[config.mk]
export PLATFORM = asap7
export DESIGN_NAME = status_code_gen
export DESIGN_NICKNAME = d
export VERILOG_FILES = /design/src/rtl/status_code_gen.sv
export SDC_FILE = /design/constraint.sdc
export NUM_CORES = 1
export LEC_CHECK = 0
export BUFFER_PORTS_ARGS = -buffer_cell BUFx2_ASAP7_75t_R
export CORE_MARGIN = 2.5
export CORE_UTILIZATION = 40
export CORNER = TC
export CTS_CLUSTER_SIZE = 8
export DETAILED_ROUTE_END_ITERATION = 16
export GPL_ROUTABILITY_DRIVEN = 0
export SYNTH_ARGS = -nofsm -noshare
export SYNTH_HDL_FRONTEND = slang
export SYNTH_SLANG_ARGS = --single-unit
[constraint.sdc]
# times in ps, capacitances in fF
create_clock -name clk_i -period 240 [get_ports clk_i]
set_input_delay 12 -clock clk_i [delete_from_list [all_inputs] [get_ports clk_i]]
set_output_delay 12 -clock clk_i [all_outputs]
set_load 2 [all_outputs]
[src/rtl/status_code_gen.sv]
// rtl/status_code_gen.sv - game status encoder: edge-detected control pulses to {state, blink indicator} code plus saturating win counter
// Optional blink generator built only when STATUS_CODE_BLINK_EN is defined; otherwise the indicator is steady in WIN/LOSE.
module status_code_gen #(
  parameter int BLINK_DIV = 25_000_000,
  parameter int WIN_W     = 4
) (
  input  logic             clk_i,
  input  logic             rst_n_i,
  input  logic             start_i,
  input  logic             win_i,
  input  logic             lose_i,
  input  logic             clear_i,
  output logic [2:0]       code_o,
  output logic [WIN_W-1:0] win_cnt_o
);

  typedef enum logic [1:0] {
    IDLE = 2'b00,
    RUN  = 2'b01,
    WIN  = 2'b10,
    LOSE = 2'b11
  } state_t;

  state_t           state;
  state_t           state_nxt;
  logic [WIN_W-1:0] win_cnt;
  logic             cnt_inc;
  logic             state_chg;
  logic             ind;

  logic start_prev;
  logic win_prev;
  logic lose_prev;
  logic clear_prev;

  logic ev_start;
  logic ev_win;
  logic ev_lose;
  logic ev_clear;

  logic act_start;
  logic act_win;
  logic act_lose;
  logic act_clear;

  // Prev registers reset high so a level already asserted at reset release never fires.
  always_ff @(posedge clk_i or negedge rst_n_i) begin
    if (!rst_n_i) begin
      start_prev <= 1'b1;
      win_prev   <= 1'b1;
      lose_prev  <= 1'b1;
      clear_prev <= 1'b1;
    end else begin
      start_prev <= start_i;
      win_prev   <= win_i;
      lose_prev  <= lose_i;
      clear_prev <= clear_i;
    end
  end

  assign ev_start = start_i & ~start_prev;
  assign ev_win   = win_i   & ~win_prev;
  assign ev_lose  = lose_i  & ~lose_prev;
  assign ev_clear = clear_i & ~clear_prev;

  // Fixed priority clear > lose > win > start; losers are simply dropped.
  assign act_clear = ev_clear;
  assign act_lose  = ev_lose  & ~ev_clear;
  assign act_win   = ev_win   & ~ev_lose & ~ev_clear;
  assign act_start = ev_start & ~ev_win  & ~ev_lose & ~ev_clear;

  always_ff @(posedge clk_i or negedge rst_n_i) begin
    if (!rst_n_i) begin
      state <= IDLE;
    end else begin
      state <= state_nxt;
    end
  end

  always_comb begin
    state_nxt = state;
    cnt_inc   = 1'b0;
    if (act_clear) begin
      state_nxt = IDLE;
    end else begin
      case (state)
        IDLE: begin
          if (act_start) state_nxt = RUN;
        end
        RUN: begin
          if (act_lose) begin
            state_nxt = LOSE;
          end else if (act_win) begin
            state_nxt = WIN;
            cnt_inc   = 1'b1;
          end
        end
        WIN, LOSE: begin
          if (act_start) state_nxt = RUN;
        end
        default: state_nxt = IDLE;
      endcase
    end
  end

  assign state_chg = (state_nxt != state);

  always_ff @(posedge clk_i or negedge rst_n_i) begin
    if (!rst_n_i) begin
      win_cnt <= '0;
    end else if (act_clear) begin
      win_cnt <= '0;
    end else if (cnt_inc && (win_cnt != {WIN_W{1'b1}})) begin
      win_cnt <= win_cnt + WIN_W'(1);
    end
  end

`ifdef STATUS_CODE_BLINK_EN
  localparam int PW = (BLINK_DIV > 2) ? $clog2(BLINK_DIV) : 1;
  localparam logic [PW-1:0] DIV_MAX = PW'(BLINK_DIV - 1);

  logic [PW-1:0] presc;
  logic          phase;

  // Restart on every state change so each blink sequence opens with a full on-period.
  always_ff @(posedge clk_i or negedge rst_n_i) begin
    if (!rst_n_i) begin
      presc <= '0;
      phase <= 1'b0;
    end else if (state_chg || !state[1]) begin
      presc <= '0;
      phase <= 1'b0;
    end else if (presc == DIV_MAX) begin
      presc <= '0;
      phase <= ~phase;
    end else begin
      presc <= presc + PW'(1);
    end
  end

  assign ind = state[1] ? ~phase : (state == RUN);
`else
  assign ind = state[1] | (state == RUN);
`endif

  assign code_o    = {state, ind};
  assign win_cnt_o = win_cnt;

endmodule

# After elaboration in Yosys (flattened, before gate mapping)
# Index checks and enable logic that the tools add are counted.
# totals
ram_bits	0
latch_bits	0
in_bits	6
memories	0
word_cells	47
mem_bits_ro	0
out_inout_bits	7
regBits	10
# classes
n_div	0
shift	0
eq_ne	6
addsub	1
bitwise_logic	18
mux	11
magnitude_cmp	0
n_mul	0
n_reduce_logical	5
# op_table
operator	n
$and 1x1->1	10
$mux 2	4
$mux 4	2
$ne 4x4->1 const B	2
$not 1->1	7
$add 4x1->4 const B	1
$eq 2x2->1 const B	2
$mux 1	4
$pmux 2 s2	1
$ne 3x1->1 const B	1
$reduce_or 3->1	1
$eq 2x1->1 const B	1
$logic_not 2->1	1
$reduce_and 2->1	1
$reduce_bool 2->1	1
$logic_and 1x1->1	1
$or 1x1->1	1

# Logic depth before layout (Yosys ltp)
# Gate-level depths: netlist (run 1).
# logic_depth
depth_word	12
ltp_mapped	4
ltp_nobuf	4

# Worst setup path after synthesis (run 1)
# Ideal clock, no wire load.
# synth_timing
kind	reg-to-reg
start	register lose_prev
end	register win_cnt[3] (netlist: win_cnt_o[3])
setup_time_ps	28.3
path_stages_with_launch	5
n_path_buf	0
t_required_ps	211.7
period_less_slack_ps	223.4
arrival_time_ps	195.1
path_slack_ps	16.6
path_cell_list	DFFASRHQNx1 -> AND2x4 -> OR5x1 -> OR3x1 -> AOI22x1
# synth_via
elab_chain_cells	11
elab_cells_between_ends	12
cone_classes	mux (4); bitwise (6); reduce/logical (2)
# synth_rtl
item	line_no	source
start: declaration	33	logic lose_prev;
start signal: assignment	56	lose_prev <= lose_i;
$not 1->1 (*)	63	assign ev_lose = lose_i & ~lose_prev;
$and 1x1->1 (*)	63	
$not 1->1	69	assign act_win = ev_win & ~ev_lose & ~ev_clear;
$and 1x1->1 (2 in series)	69	
$mux 1	93	end else if (act_win) begin
$mux 1 (*)	91	if (act_lose) begin
$mux 1 (*)	86	case (state)
$mux 1 (*)	83	if (act_clear) begin
$logic_and 1x1->1 (*)	113	end else if (cnt_inc && (win_cnt != {WIN_W{1'b1}})) begin
$reduce_bool 2->1 (no source line) (*)	--	
end signal: assignment	114	win_cnt <= win_cnt + WIN_W'(1);
end: declaration	26	logic [WIN_W-1:0] win_cnt;
# Mark *: on every way between the ends. The rest lies on a longest branch, timed or not.
# A chain may end at the register's enable or synchronous reset.

# Worst setup path after layout (run 1)
# Ends and elaborated chain as after synthesis.

==> flow_summary.html, run 1 <==
<table>
<tr><th>Metric</th><th>Value</th></tr>
<tr><th colspan="2">Route</th></tr>
<tr><td>DR WL/cell</td><td>approximately 1.3 um</td></tr>
<tr><td>Vias per std cell</td><td>4.75</td></tr>
<tr><td>DRT Wirelength</td><td>about 140 um</td></tr>
<tr><td>Detailed router's first-iteration violation count</td><td>8</td></tr>
<tr><td>Remaining routing DRC violations</td><td>0</td></tr>
<tr><td>Via Count</td><td>about 510</td></tr>
<tr><td>Number of detailed-route iterations in the first pass</td><td>2</td></tr>
<tr><td>Number of antenna-violating nets in the routed design</td><td>0</td></tr>
<tr><th colspan="2">Critical path</th></tr>
<tr><td>Data arrival, critical path</td><td>248 ps</td></tr>
<tr><td>Type of the worst setup path</td><td>register to register</td></tr>
<tr><td>Reg-to-reg critical path endpoint</td><td>win_cnt_o[3]</td></tr>
<tr><td>R2R Setup Slk</td><td>13 ps</td></tr>
<tr><td>Critical Path Stages</td><td>4</td></tr>
<tr><td>Max stage delay on crit path</td><td>68 ps</td></tr>
<tr><td>Slowest cell on the critical path</td><td>DFFASRHQNx1_ASAP7_75t_R</td></tr>
<tr><td>Kind of capture point of the worst setup path</td><td>register</td></tr>
<tr><td>Maximum fanout encountered on the critical timing path</td><td>5</td></tr>
<tr><td>Startpoint of the most critical register-to-register path</td><td>lose_prev</td></tr>
<tr><td>Number of buffers and inverters on the critical path</td><td>0</td></tr>
<tr><td>Data required time at the worst endpoint</td><td>261 ps</td></tr>
<tr><td>Crit-path leading delay family</td><td>simple AND/OR/NAND/NOR gates</td></tr>
<tr><td>Worst-path cell chain</td><td>AND2x4 &gt; OR5x1 &gt; OR3x1 &gt; AOI22x1</td></tr>
<tr><td>Depth of the most critical reg-to-reg path</td><td>4</td></tr>
<tr><td>Setup crit end</td><td>win_cnt_o[3]</td></tr>
<tr><td>Setup crit start kind</td><td>register</td></tr>
<tr><td>Origin of the worst setup path</td><td>lose_prev</td></tr>
<tr><th colspan="2">Finish</th></tr>
<tr><td>Footprint of the multi-input gates</td><td>around 2.4 um^2</td></tr>
<tr><td>Final design instance area without fill</td><td>10.1 um^2</td></tr>
<tr><td>Post-layout utilization of the core</td><td>66.8%</td></tr>
<tr><td>Area taken by flip-flops and latches</td><td>around 3.8 um^2</td></tr>
<tr><td>Final nets</td><td>between 80 and 90</td></tr>
<tr><td>Commonest cells after routing, fill and taps aside</td><td>26 x BUFx2_ASAP7_75t_R, 10 x DFFASRHQNx1_ASAP7_75t_R, 10 x TIEHIx1_ASAP7_75t_R</td></tr>
<tr><td>Synthesis-to-layout area growth</td><td>52.4%</td></tr>
<tr><td>Most common library cell in the layout ignoring fill and taps</td><td>BUFx2_ASAP7_75t_R</td></tr>
<tr><td>Filler cell count in the final layout</td><td>88</td></tr>
<tr><td>Share of post-route cells with drive strength above 1</td><td>between 40% and 50%</td></tr>
<tr><td>ANT cells</td><td>0</td></tr>
<tr><th colspan="2">Synth</th></tr>
<tr><td>Adder and majority cell fraction of the synthesized area</td><td>0%</td></tr>
<tr><td>Number of synthesized register bits</td><td>10</td></tr>
<tr><td>Synthesized area</td><td>6.62 um^2</td></tr>
<tr><td>Share of the synthesized area in compound gates (AO/OA/AOI/OAI)</td><td>11.9%</td></tr>
<tr><td>Synth warn</td><td>1</td></tr>
<tr><td>Combinational family with the most area after synthesis</td><td>simple AND/OR/NAND/NOR gates</td></tr>
<tr><td>Fraction of the mapped netlist area in simple logic gates</td><td>24.7%</td></tr>
<tr><td>Number of unique standard cell types used by synthesis</td><td>19</td></tr>
<tr><td>Seq/Total Area, Yosys</td><td>57.3%</td></tr>
<tr><td>Cell types with the largest area share after synthesis</td><td>DFFASRHQNx1_ASAP7_75t_R 57%, NAND2x1_ASAP7_75t_R 7.9%, OA211x2_ASAP7_75t_R 3.5%</td></tr>
<tr><td>Yosys top cell area share</td><td>a little under three fifths</td></tr>
<tr><td>Area share of xor/xnor cells in the synthesized design</td><td>0%</td></tr>
<tr><td>Post-synthesis average cell area</td><td>roughly 0.16 um^2</td></tr>
<tr><td>Cells after Synth</td><td>42</td></tr>
<tr><td>Library cell occupying the most area in the post-synthesis netlist</td><td>DFFASRHQNx1_ASAP7_75t_R</td></tr>
<tr><th colspan="2">CTS</th></tr>
<tr><td>Clock input transition at the sequential cells of the worst setup and hold paths</td><td>between 20 and 25 ps</td></tr>
<tr><td>CTS H-tree lvls</td><td>1</td></tr>
<tr><td>Hold Buf Count CTS</td><td>10</td></tr>
<tr><td>Maximum clock path buffer count</td><td>2</td></tr>
<tr><td>TritonCTS Sinks</td><td>10</td></tr>
<tr><td>Library cell used as clock root buffer</td><td>BUFx2_ASAP7_75t_R</td></tr>
<tr><td>Number of buffers inserted during clock tree synthesis</td><td>3</td></tr>
<tr><td>Number of gates resized after CTS</td><td>0</td></tr>
<tr><td>Setup Buffers After CTS</td><td>0</td></tr>
<tr><td>TritonCTS clock tree</td><td>built</td></tr>
<tr><td>Latest clock arrival within the worst-skew pair</td><td>39 ps</td></tr>
<tr><th colspan="2">Hold path</th></tr>
<tr><td>Worst Hold Class</td><td>input pin to register</td></tr>
<tr><td>Hold path cells</td><td>3</td></tr>
<tr><th colspan="2">Floorplanning</th></tr>
<tr><td>I/O pin count</td><td>13</td></tr>
<tr><td># rows</td><td>14</td></tr>
<tr><td>Die height</td><td>between 9 and 10 um</td></tr>
<tr><td>Initial standard-cell utilization of the core</td><td>43.8%</td></tr>
<tr><td>Area of the die</td><td>82.2 um^2</td></tr>
<tr><td>Core region area</td><td>between 15 and 20 um^2</td></tr>
<tr><td>Die Wd</td><td>9.07 um</td></tr>
<tr><th colspan="2">Place</th></tr>
<tr><td>Port Buf Inserts</td><td>12</td></tr>
<tr><td>Setup slack after placement</td><td>10.5 ps</td></tr>
<tr><td>Instance area at placement</td><td>roughly 9 um^2</td></tr>
<tr><td>Total half-perimeter wirelength after legalization and detailed placement</td><td>109 um</td></tr>
<tr><th colspan="2">Timing</th></tr>
<tr><td>Largest clock skew in the final design</td><td>2.27 ps</td></tr>
<tr><td>FMAX</td><td>4410 MHz</td></tr>
<tr><td>Slew Limit Fails</td><td>0</td></tr>
<tr><td>Final cycle utilization of the critical path</td><td>94.6%</td></tr>
<tr><td>Worst Max-Slew Pin Slew</td><td>60.2 ps</td></tr>
<tr><td>Unrepaired setup endpoints after global routing</td><td>no</td></tr>
<tr><td>Number of setup violations in the final report</td><td>0</td></tr>
<tr><td>Slack of the critical path</td><td>13.0 ps</td></tr>
<tr><td>Final period demand of the worst path</td><td>227 ps</td></tr>
<tr><td>Final Hold Vio Count</td><td>0</td></tr>
<tr><td>Total negative setup slack</td><td>0 ps</td></tr>
<tr><td>Slew HR</td><td>81.2%</td></tr>
<tr><th colspan="2">Global route</th></tr>
<tr><td>All-layer global routing usage</td><td>2.27%</td></tr>
<tr><td>Pin count of the biggest net entering global routing</td><td>11</td></tr>
<tr><td>Vias in the first global route</td><td>484</td></tr>
<tr><td>First-pass GRT wire length</td><td>roughly 220 um</td></tr>
<tr><td>Sum of overflow across all layers after global routing</td><td>0</td></tr>
<tr><th colspan="2">Outcome</th></tr>
<tr><td>Run status</td><td>completed</td></tr>
<tr><th colspan="2">Pwr</th></tr>
<tr><td>Power density cells</td><td>11,100 nW/um^2</td></tr>
<tr><td>Total chip power</td><td>between 100 and 150 uW</td></tr>
<tr><td>Leakage</td><td>0.00678 uW</td></tr>
<tr><td>Largest voltage drop on the vdd net</td><td>2550 uV</td></tr>
<tr><th colspan="2">Flow run</th></tr>
<tr><td>Max-cap violations</td><td>0</td></tr>
</table>
cell usage after synthesis (all sizes together):
library cell  count
AND2              2
AND3              2
AND4              1
AO21              2
AOI22             1
BUF               1
DFFASRHQN        10
INV               6
NAND2             6
NOR2              1
OA211             2
OAI21             2
OR3               2
OR4               2
OR5               1
TIEHI             1
state kept, by name, summed over array words and instances (netlist names):
register,count
win_cnt_o,4
lose_prev,1
start_prev,1
win_prev,1
clear_prev,1
state,2
logic make-up (layout without fill, tap and decap cells):
group / Yosys count / count (layout)
buf+inv: 7 / 36
flops: 10 / 10
simple gates: 17 / 17
compound gates: 7 / 7
other cells: 1 / 10
final cells by class:
| cell class | count | share of cell area, % |
|---|---|---|
| tap | 28 | 8.09 |
| clock buffer | 4 | 3.90 |
| sequential | 10 | 37.6 |
| multi-input combinational | 24 | 24.0 |
| tie | 10 | 4.34 |
| inverter | 6 | 2.89 |
| timing repair buffer | 26 | 19.2 |
tightest hold or removal path: stages:
cell	delay [ps]
BUFx2_ASAP7_75t_R	15
BUFx2_ASAP7_75t_R	18
BUFx2_ASAP7_75t_R	18
routing by layer:
metal	wire length (um)	GRT usage, %
M2	46	4.14
M5	4	0.826
M7	0	0
M6	0	0
M3	64	4.16
M4	21	2.09
worst min-delay path by stage:
stage	start	slack (ps)	end
6_report	start_i	8	start_prev
5_1_grt	start_i	6	start_prev
4_1_cts	rst_n_i	0.1	state[0]
3_5_place_dp	rst_n_i	16	state[0]
3_3_place_gp	rst_n_i	16	state[0]
2_1_floorplan	rst_n_i	-15	clear_prev
power breakdown:
| group | switching [uW] | leakage (uW) | internal, uW |
|---|---|---|---|
| registers | 2.59 | 0.00161 | 38.2 |
| logic | 13.2 | 0.00472 | 14.0 |
| clock network | 17.3 | 0.000443 | 26.6 |
metrics by stage:
step,cells,hold slack (ps)
after floorplan,51,-14.7
after global placement,93,16.4
after detailed placement,93,16.3
after CTS,107,0.108
after global routing,108,5.74
final,108,7.58
Note: power is estimated with default switching activity, not from simulation.
==> run 2: changes to the inputs <==
--- a/config.mk
+++ b/config.mk
@@ -12,6 +12,7 @@
 export CTS_CLUSTER_SIZE = 8
 export DETAILED_ROUTE_END_ITERATION = 16
 export GPL_ROUTABILITY_DRIVEN = 0
+export GPL_TIMING_DRIVEN = 0
 export SYNTH_ARGS = -nofsm -noshare
 export SYNTH_HDL_FRONTEND = slang
 export SYNTH_SLANG_ARGS = --single-unit
==> run 2 against run 1 <==
Net effect:
- critical path depth stayed put
- flip-flop and latch count stayed put
- worst setup slack worse by 1.5 ps
- utilization is 2.4 points lower
- die area stayed put
- sequential share of layout area is 1.4 points higher
- clock power is 35% lower
- register-to-register slack hardly changed
- combinational power is 14% lower
- critical path type unchanged
==> flow_summary.html, run 2 (synthesis gave the netlist of run 1 again) <==
<table>
<tr><th>Metric</th><th>Value</th></tr>
<tr><th colspan="2">CTS</th></tr>
<tr><td>Number of buffers inserted during clock tree synthesis</td><td>3 (unchanged)</td></tr>
<tr><td>Latest clock arrival within the worst-skew pair</td><td>39 ps (about the same)</td></tr>
<tr><td>TritonCTS Sinks</td><td>10 (unchanged)</td></tr>
<tr><td>Library cell used as clock root buffer</td><td>BUFx2_ASAP7_75t_R</td></tr>
<tr><td>CTS H-tree lvls</td><td>1 (unchanged)</td></tr>
<tr><td>Number of gates resized after CTS</td><td>0 (unchanged)</td></tr>
<tr><td>TritonCTS clock tree</td><td>built</td></tr>
<tr><td>Clock input transition at the sequential cells of the worst setup and hold paths</td><td>19 ps (-2 ps)</td></tr>
<tr><td>Maximum clock path buffer count</td><td>2 (unchanged)</td></tr>
<tr><th colspan="2">Timing</th></tr>
<tr><td>Final Hold Vio Count</td><td>0 (unchanged)</td></tr>
<tr><td>Unrepaired setup endpoints after global routing</td><td>no</td></tr>
<tr><td>Worst Max-Slew Pin Slew</td><td>60.9 ps (+0.673 ps)</td></tr>
<tr><td>Slew HR</td><td>81.0% (-0.21 points)</td></tr>
<tr><td>Final cycle utilization of the critical path</td><td>95.2% (+0.62 points)</td></tr>
<tr><td>Final period demand of the worst path</td><td>228 ps (+1.49 ps)</td></tr>
<tr><td>Largest clock skew in the final design</td><td>2.21 ps (-0.0616 ps)</td></tr>
<tr><td>FMAX</td><td>4380 MHz (-0.65%)</td></tr>
<tr><td>Slack of the critical path</td><td>11.5 ps (-1.49 ps)</td></tr>
<tr><td>Number of setup violations in the final report</td><td>0 (unchanged)</td></tr>
<tr><td>Total negative setup slack</td><td>0 ps (unchanged)</td></tr>
<tr><td>Slew Limit Fails</td><td>0 (unchanged)</td></tr>
<tr><td>Worst hold margin</td><td>0.794 ps (-6.78 ps)</td></tr>
<tr><th colspan="2">Global route</th></tr>
<tr><td>All-layer global routing usage</td><td>2.15% (-0.12 points)</td></tr>
<tr><td>Vias in the first global route</td><td>468 (-3.3%)</td></tr>
<tr><td>Pin count of the biggest net entering global routing</td><td>11 (unchanged)</td></tr>
<tr><td>First-pass GRT wire length</td><td>213 um (-4.9%)</td></tr>
<tr><td>Sum of overflow across all layers after global routing</td><td>0 (unchanged)</td></tr>
<tr><th colspan="2">Route</th></tr>
<tr><td>Number of antenna-violating nets in the routed design</td><td>0 (unchanged)</td></tr>
<tr><td>Vias per std cell</td><td>4.68 (-1.6%)</td></tr>
<tr><td>Remaining routing DRC violations</td><td>0 (unchanged)</td></tr>
<tr><td>Detailed router's first-iteration violation count</td><td>12 (+4)</td></tr>
<tr><td>Number of detailed-route iterations in the first pass</td><td>4 (+2)</td></tr>
<tr><td>DRT Wirelength</td><td>129 um (-5.1%)</td></tr>
<tr><td>DR WL/cell</td><td>1.23 um (-2.4%)</td></tr>
<tr><td>Via Count</td><td>491 (-4.3%)</td></tr>
<tr><th colspan="2">Place</th></tr>
<tr><td>Setup slack after placement</td><td>10.2 ps (-0.263 ps)</td></tr>
<tr><td>Port Buf Inserts</td><td>12 (unchanged)</td></tr>
<tr><td>Total half-perimeter wirelength after legalization and detailed placement</td><td>104 um (-4.0%)</td></tr>
<tr><td>Placed cells</td><td>91 (-2.2%)</td></tr>
<tr><th colspan="2">Floorplanning</th></tr>
<tr><td>Die Wd</td><td>9.07 um (unchanged)</td></tr>
<tr><td>Core region area</td><td>15.1 um^2 (unchanged)</td></tr>
<tr><td>Area of the die</td><td>82.2 um^2 (unchanged)</td></tr>
<tr><td>Initial standard-cell utilization of the core</td><td>43.8% (unchanged)</td></tr>
<tr><td># rows</td><td>14 (unchanged)</td></tr>
<tr><td>Die height</td><td>9.07 um (unchanged)</td></tr>
<tr><td>I/O pin count</td><td>13 (unchanged)</td></tr>
<tr><th colspan="2">Pwr</th></tr>
<tr><td>Largest voltage drop on the vdd net</td><td>1810 uV (-29%)</td></tr>
<tr><td>Power density cells</td><td>9720 nW/um^2 (-12%)</td></tr>
<tr><td>Leakage</td><td>0.00618 uW (-8.8%)</td></tr>
<tr><th colspan="2">Finish</th></tr>
<tr><td>Final nets</td><td>85 (-2.3%)</td></tr>
<tr><td>Non-filler cells in the finished layout</td><td>105 (-2.8%)</td></tr>
<tr><td>Synthesis-to-layout area growth</td><td>46.9%</td></tr>
<tr><td>Post-layout utilization of the core</td><td>64.4% (-2.4 points)</td></tr>
<tr><td>Number of flip-flops under the largest register name</td><td>4 (unchanged)</td></tr>
<tr><td>Most common library cell in the layout ignoring fill and taps</td><td>BUFx2_ASAP7_75t_R</td></tr>
<tr><td>Share of post-route cells with drive strength above 1</td><td>42.9% (-2.1 points)</td></tr>
<tr><td>Filler cell count in the final layout</td><td>96 (+9.1%)</td></tr>
<tr><td>Commonest cells after routing, fill and taps aside</td><td>27 x BUFx2_ASAP7_75t_R, 10 x DFFASRHQNx1_ASAP7_75t_R, 10 x TIEHIx1_ASAP7_75t_R</td></tr>
<tr><td>ANT cells</td><td>0 (unchanged)</td></tr>
<tr><th colspan="2">Critical path</th></tr>
<tr><td>Data required time at the worst endpoint</td><td>259 ps (about the same)</td></tr>
<tr><td>Maximum fanout encountered on the critical timing path</td><td>5 (unchanged)</td></tr>
<tr><td>Kind of capture point of the worst setup path</td><td>register</td></tr>
<tr><td>Type of the worst setup path</td><td>register to register</td></tr>
<tr><td>Setup crit start kind</td><td>register</td></tr>
<tr><td>Max stage delay on crit path</td><td>67 ps (about the same)</td></tr>
<tr><td>Startpoint of the most critical register-to-register path</td><td>lose_prev</td></tr>
<tr><td>Slowest cell on the critical path</td><td>DFFASRHQNx1_ASAP7_75t_R</td></tr>
<tr><td>Data arrival, critical path</td><td>248 ps (about the same)</td></tr>
<tr><td>Origin of the worst setup path</td><td>lose_prev</td></tr>
<tr><td>Worst-path cell chain</td><td>AND2x4 &gt; OR5x1 &gt; OR3x1 &gt; AOI22x1</td></tr>
<tr><th colspan="2">Outcome</th></tr>
<tr><td>Run status</td><td>completed</td></tr>
<tr><th colspan="2">Hold path</th></tr>
<tr><td>Worst Hold Class</td><td>input pin to asynchronous set/reset pin</td></tr>
<tr><th colspan="2">Flow run</th></tr>
<tr><td>Max-cap violations</td><td>0 (unchanged)</td></tr>
</table>
## run 2: routing by layer
layer  global-route usage, %  wire [um]
M7                         0          0
M2                      4.17         47
M3                      3.70         57
M6                         0          0
M4                      1.79         16
M5                      1.03          7
## run 2: worst paths after layout
path / to / slack (ps) / cells after the start
worst max register to register: win_cnt_o[3] / 12 / 4
worst min-delay path: state[1] / 0.8 / 3
min in group clk_i: start_prev / 8 / 3
worst max-delay path: win_cnt_o[3] / 12 / 4
max in group asynchronous: win_prev / 201 / 3
worst min register to register: win_cnt_o[3] / 59 / 1
## run 2: per-stage QoR
step,total power [uW],area [um^2]
finish,94.5,9.72
global route,99.0,9.72
CTS,95.4,9.72
detailed placement,64.3,8.70
global placement,64.2,8.70
floorplan,55.9,7.01
## run 2: area by class of cell
class,instances,area (um^2),area share (%)
multi-input cells,24,2.42,24.9
well taps,28,0.816,8.40
flip-flops and latches,10,3.79,39.0
repair buffers,23,1.68,17.2
clock buffers,3,0.219,2.25
plain buffers,1,0.0729,0.750
tie cells,10,0.437,4.50
inverters,6,0.292,3.00
## run 2: power by group
part / internal (uW) / switching, uW
clock: 12.9 / 15.7
combinational: 12.4 / 11.0
sequential: 38.3 / 4.21
## run 2: timing repair
item,in CTS,in global routing
endpoints found under the hold margin,15,0
setup endpoints to repair,0,0
hold buffers,11,0
setup buffers,0,0
## run 2: critical path, delay by kind of cell (launching register included)
family	cells	cell delay, ps
AOI/OAI and AO/OA	1	16
DFF	1	67
and+or+nand+nor	3	126
==> run 3: changes to the inputs <==
--- a/config.mk
+++ b/config.mk
@@ -13,6 +13,7 @@
 export DETAILED_ROUTE_END_ITERATION = 16
 export GPL_ROUTABILITY_DRIVEN = 0
 export GPL_TIMING_DRIVEN = 0
+export PLACE_DENSITY = 0.66
 export SYNTH_ARGS = -nofsm -noshare
 export SYNTH_HDL_FRONTEND = slang
 export SYNTH_SLANG_ARGS = --single-unit
==> constraint.sdc (replaced) <==
# times in ps, capacitances in fF
create_clock -name clk_i -period 185 [get_ports clk_i]
set_input_delay 9.25 -clock clk_i [delete_from_list [all_inputs] [get_ports clk_i]]
set_output_delay 9.25 -clock clk_i [all_outputs]
set_load 2 [all_outputs]
==> run 3 against run 2 <==
Net effect:
- the run now ends with setup timing unresolved
- highest routed layer unchanged
- fmax grew 3.2%
- critical path type unchanged
- first-iteration DRC count is 42% higher
- total power is 55% higher
- largest power group is now the clock network
- non-clock buffer count increased by 3
==> flow_summary.html, run 3 (synthesis gave the netlist of run 1 again) <==
<table>
<tr><th>Metric</th><th>Value</th></tr>
<tr><th colspan="2">Route</th></tr>
<tr><td>DR WL/cell</td><td>1.21 um (-1.4%)</td></tr>
<tr><td>Remaining routing DRC violations</td><td>0 (unchanged)</td></tr>
<tr><td>Number of detailed-route iterations in the first pass</td><td>2 (-2)</td></tr>
<tr><td>Number of antenna-violating nets in the routed design</td><td>0 (unchanged)</td></tr>
<tr><td>Via Count</td><td>489 (-0.41%)</td></tr>
<tr><td>Detailed router's first-iteration violation count</td><td>17 (+5)</td></tr>
<tr><td>Vias per std cell</td><td>4.49 (-4.1%)</td></tr>
<tr><td>DRT Wirelength</td><td>132 um (+2.3%)</td></tr>
<tr><th colspan="2">CTS</th></tr>
<tr><td>Maximum clock path buffer count</td><td>2 (unchanged)</td></tr>
<tr><td>TritonCTS Sinks</td><td>10 (unchanged)</td></tr>
<tr><td>Latest clock arrival within the worst-skew pair</td><td>40 ps (about the same)</td></tr>
<tr><td>TritonCTS clock tree</td><td>built</td></tr>
<tr><td>Clock input transition at the sequential cells of the worst setup and hold paths</td><td>21 ps (+2 ps)</td></tr>
<tr><td>Number of buffers inserted during clock tree synthesis</td><td>3 (unchanged)</td></tr>
<tr><td>Library cell used as clock root buffer</td><td>BUFx2_ASAP7_75t_R</td></tr>
<tr><td>CTS H-tree lvls</td><td>1 (unchanged)</td></tr>
<tr><th colspan="2">Finish</th></tr>
<tr><td>Synthesis-to-layout area growth</td><td>54.0%</td></tr>
<tr><td>ANT cells</td><td>0 (unchanged)</td></tr>
<tr><td>Final nets</td><td>88 (+3.5%)</td></tr>
<tr><td>Commonest cells after routing, fill and taps aside</td><td>25 x BUFx2_ASAP7_75t_R, 10 x DFFASRHQNx1_ASAP7_75t_R, 10 x TIEHIx1_ASAP7_75t_R</td></tr>
<tr><td>Share of post-route cells with drive strength above 1</td><td>45.7% (+2.8 points)</td></tr>
<tr><td>Most common library cell in the layout ignoring fill and taps</td><td>BUFx2_ASAP7_75t_R</td></tr>
<tr><td>Post-layout utilization of the core</td><td>67.5% (+3.1 points)</td></tr>
<tr><td>Number of flip-flops under the largest register name</td><td>4 (unchanged)</td></tr>
<tr><td>Final design instance area without fill</td><td>10.2 um^2 (+4.8%)</td></tr>
<tr><th colspan="2">Floorplanning</th></tr>
<tr><td>Die height</td><td>9.07 um (unchanged)</td></tr>
<tr><td>Area of the die</td><td>82.2 um^2 (unchanged)</td></tr>
<tr><td># rows</td><td>14 (unchanged)</td></tr>
<tr><td>Initial standard-cell utilization of the core</td><td>43.8% (unchanged)</td></tr>
<tr><td>Die Wd</td><td>9.07 um (unchanged)</td></tr>
<tr><td>I/O pin count</td><td>13 (unchanged)</td></tr>
<tr><td>Core region area</td><td>15.1 um^2 (unchanged)</td></tr>
<tr><th colspan="2">Timing</th></tr>
<tr><td>Final cycle utilization of the critical path</td><td>120% (+24 points)</td></tr>
<tr><td>Total negative setup slack</td><td>-100 ps (-100 ps)</td></tr>
<tr><td>Number of setup violations in the final report</td><td>4 (+4)</td></tr>
<tr><td>Slack of the critical path</td><td>-36.3 ps (-47.8 ps)</td></tr>
<tr><td>Largest clock skew in the final design</td><td>2.16 ps (-0.0500 ps)</td></tr>
<tr><td>FMAX</td><td>4520 MHz (+3.2%)</td></tr>
<tr><td>Final period demand of the worst path</td><td>221 ps (-7.16 ps)</td></tr>
<tr><td>Slew Limit Fails</td><td>0 (unchanged)</td></tr>
<tr><td>Unrepaired setup endpoints after global routing</td><td>yes</td></tr>
<tr><td>Slew HR</td><td>83.1% (+2.1 points)</td></tr>
<tr><td>Final Hold Vio Count</td><td>0 (unchanged)</td></tr>
<tr><td>Worst Max-Slew Pin Slew</td><td>54.2 ps (-6.62 ps)</td></tr>
<tr><th colspan="2">Global route</th></tr>
<tr><td>All-layer global routing usage</td><td>2.22% (+0.061 points)</td></tr>
<tr><td>Vias in the first global route</td><td>514 (+9.8%)</td></tr>
<tr><td>Pin count of the biggest net entering global routing</td><td>11 (unchanged)</td></tr>
<tr><td>Sum of overflow across all layers after global routing</td><td>0 (unchanged)</td></tr>
<tr><td>First-pass GRT wire length</td><td>221 um (+3.8%)</td></tr>
<tr><th colspan="2">Pwr</th></tr>
<tr><td>Largest voltage drop on the vdd net</td><td>3570 uV (+97%)</td></tr>
<tr><td>Switching Fraction</td><td>29.8% (-2.9 points)</td></tr>
<tr><td>Combinational cell fraction of total power</td><td>23.6% (-1.2 points)</td></tr>
<tr><td>Leakage</td><td>0.00697 uW (+13%)</td></tr>
<tr><td>Switching power</td><td>43.6 uW (+41%)</td></tr>
<tr><td>Internal Dissipation</td><td>103 uW (+61%)</td></tr>
<tr><td>Power density cells</td><td>14,300 nW/um^2 (+48%)</td></tr>
<tr><td>Clock share of power</td><td>39.5% (+9.3 points)</td></tr>
<tr><td>Total chip power</td><td>146 uW (+55%)</td></tr>
<tr><td>Reg power frac</td><td>36.9% (-8.1 points)</td></tr>
<tr><th colspan="2">Place</th></tr>
<tr><td>Port Buf Inserts</td><td>12 (unchanged)</td></tr>
<tr><td>Total half-perimeter wirelength after legalization and detailed placement</td><td>102 um (-2.5%)</td></tr>
<tr><td>Setup slack after placement</td><td>-44.4 ps (-54.6 ps)</td></tr>
<tr><td>Instance area at placement</td><td>8.70 um^2 (unchanged)</td></tr>
<tr><th colspan="2">Outcome</th></tr>
<tr><td>Failing checks</td><td>setup timing</td></tr>
<tr><td>Run status</td><td>finished, violations left</td></tr>
<tr><th colspan="2">Critical path</th></tr>
<tr><td>Depth of the most critical reg-to-reg path</td><td>4 (unchanged)</td></tr>
<tr><td>Data arrival, critical path</td><td>243 ps (-5 ps)</td></tr>
<tr><td>Maximum fanout encountered on the critical timing path</td><td>5 (unchanged)</td></tr>
<tr><td>Setup crit start kind</td><td>register</td></tr>
<tr><td>Kind of capture point of the worst setup path</td><td>register</td></tr>
<tr><td>Data required time at the worst endpoint</td><td>206 ps (-53 ps)</td></tr>
<tr><td>Type of the worst setup path</td><td>register to register</td></tr>
<tr><th colspan="2">Hold path</th></tr>
<tr><td>Worst Hold Class</td><td>input pin to register</td></tr>
<tr><td>Hold path cells</td><td>3</td></tr>
<tr><th colspan="2">Flow run</th></tr>
<tr><td>Max-cap violations</td><td>0 (unchanged)</td></tr>
</table>
==> run 3: changes by cell type in the layout (fill, tap and decap cells not counted) <==
cell | previous run | this run
BUFx2_ASAP7_75t_R | 27 | 25
BUFx3_ASAP7_75t_R | 0 | 5
BUFx8_ASAP7_75t_R | 0 | 1
==> run 3: routing by layer <==
metal	part of all wire [%]	GRT usage [%]	up-vias	wire length [um]
M1	-	-	208	-
M2	36	4.08	256	47
M3	45	3.89	17	59
M4	12	1.73	8	16
M5	6.1	1.29	0	8
M6	0	0	0	0
M7	0	0	-	0
==> run 3: metrics by stage <==
stage,instances,hold slack [ps]
floorplan,51,-17.4
detailed placement,91,13.5
finish,109,4.04
global placement,91,13.1
global route,109,2.73
CTS,108,4.10
==> run 3: repair_timing <==
action,in CTS,in global routing
hold buffers,11,0
setup buffers,3,1
pin swaps,2,2
hold endpoints to repair,15,0
resized for setup,0,1
endpoints found under the setup margin,5,7
==> run 3: power groups by stage <==
stage	clock network [uW]	registers, uW	logic (uW)
3_5_place_dp	0	56.4	27.0
3_3_place_gp	0	56.3	26.8
6_report	57.7	54.0	34.5
4_1_cts	57.4	54.4	33.5
5_1_grt	59.8	54.4	36.5
2_1_floorplan	0	55.7	16.8
==> run 3: worst max-delay path: stages (launching register included) <==
cell and delay, ps:
DFFASRHQNx1_ASAP7_75t_R 65, AND2x4_ASAP7_75t_R 25, OR5x1_ASAP7_75t_R 60, OR3x1_ASAP7_75t_R 37, AOI22x1_ASAP7_75t_R 15
==> run 3: worst paths after layout <==
kind                       startpoint      endpoint  slack, ps
hold reg to reg            clear_prev  win_cnt_o[3]         58
min in group asynchronous     rst_n_i  win_cnt_o[1]         11
max in group asynchronous     rst_n_i     lose_prev        135
setup / recovery            lose_prev  win_cnt_o[3]        -36
hold / removal                start_i    start_prev          4
setup reg to reg            lose_prev  win_cnt_o[3]        -36
==> run 3: area by class of cell <==
| type | instances | area, um^2 |
|---|---|---|
| fill | 100 | 4.91 |
| sequential | 10 | 3.79 |
| timing repair buffer | 27 | 2.04 |
| multi-input combinational | 24 | 2.42 |
| tap | 28 | 0.816 |
| inverter | 6 | 0.292 |
| tie | 10 | 0.437 |
| clock buffer | 4 | 0.394 |
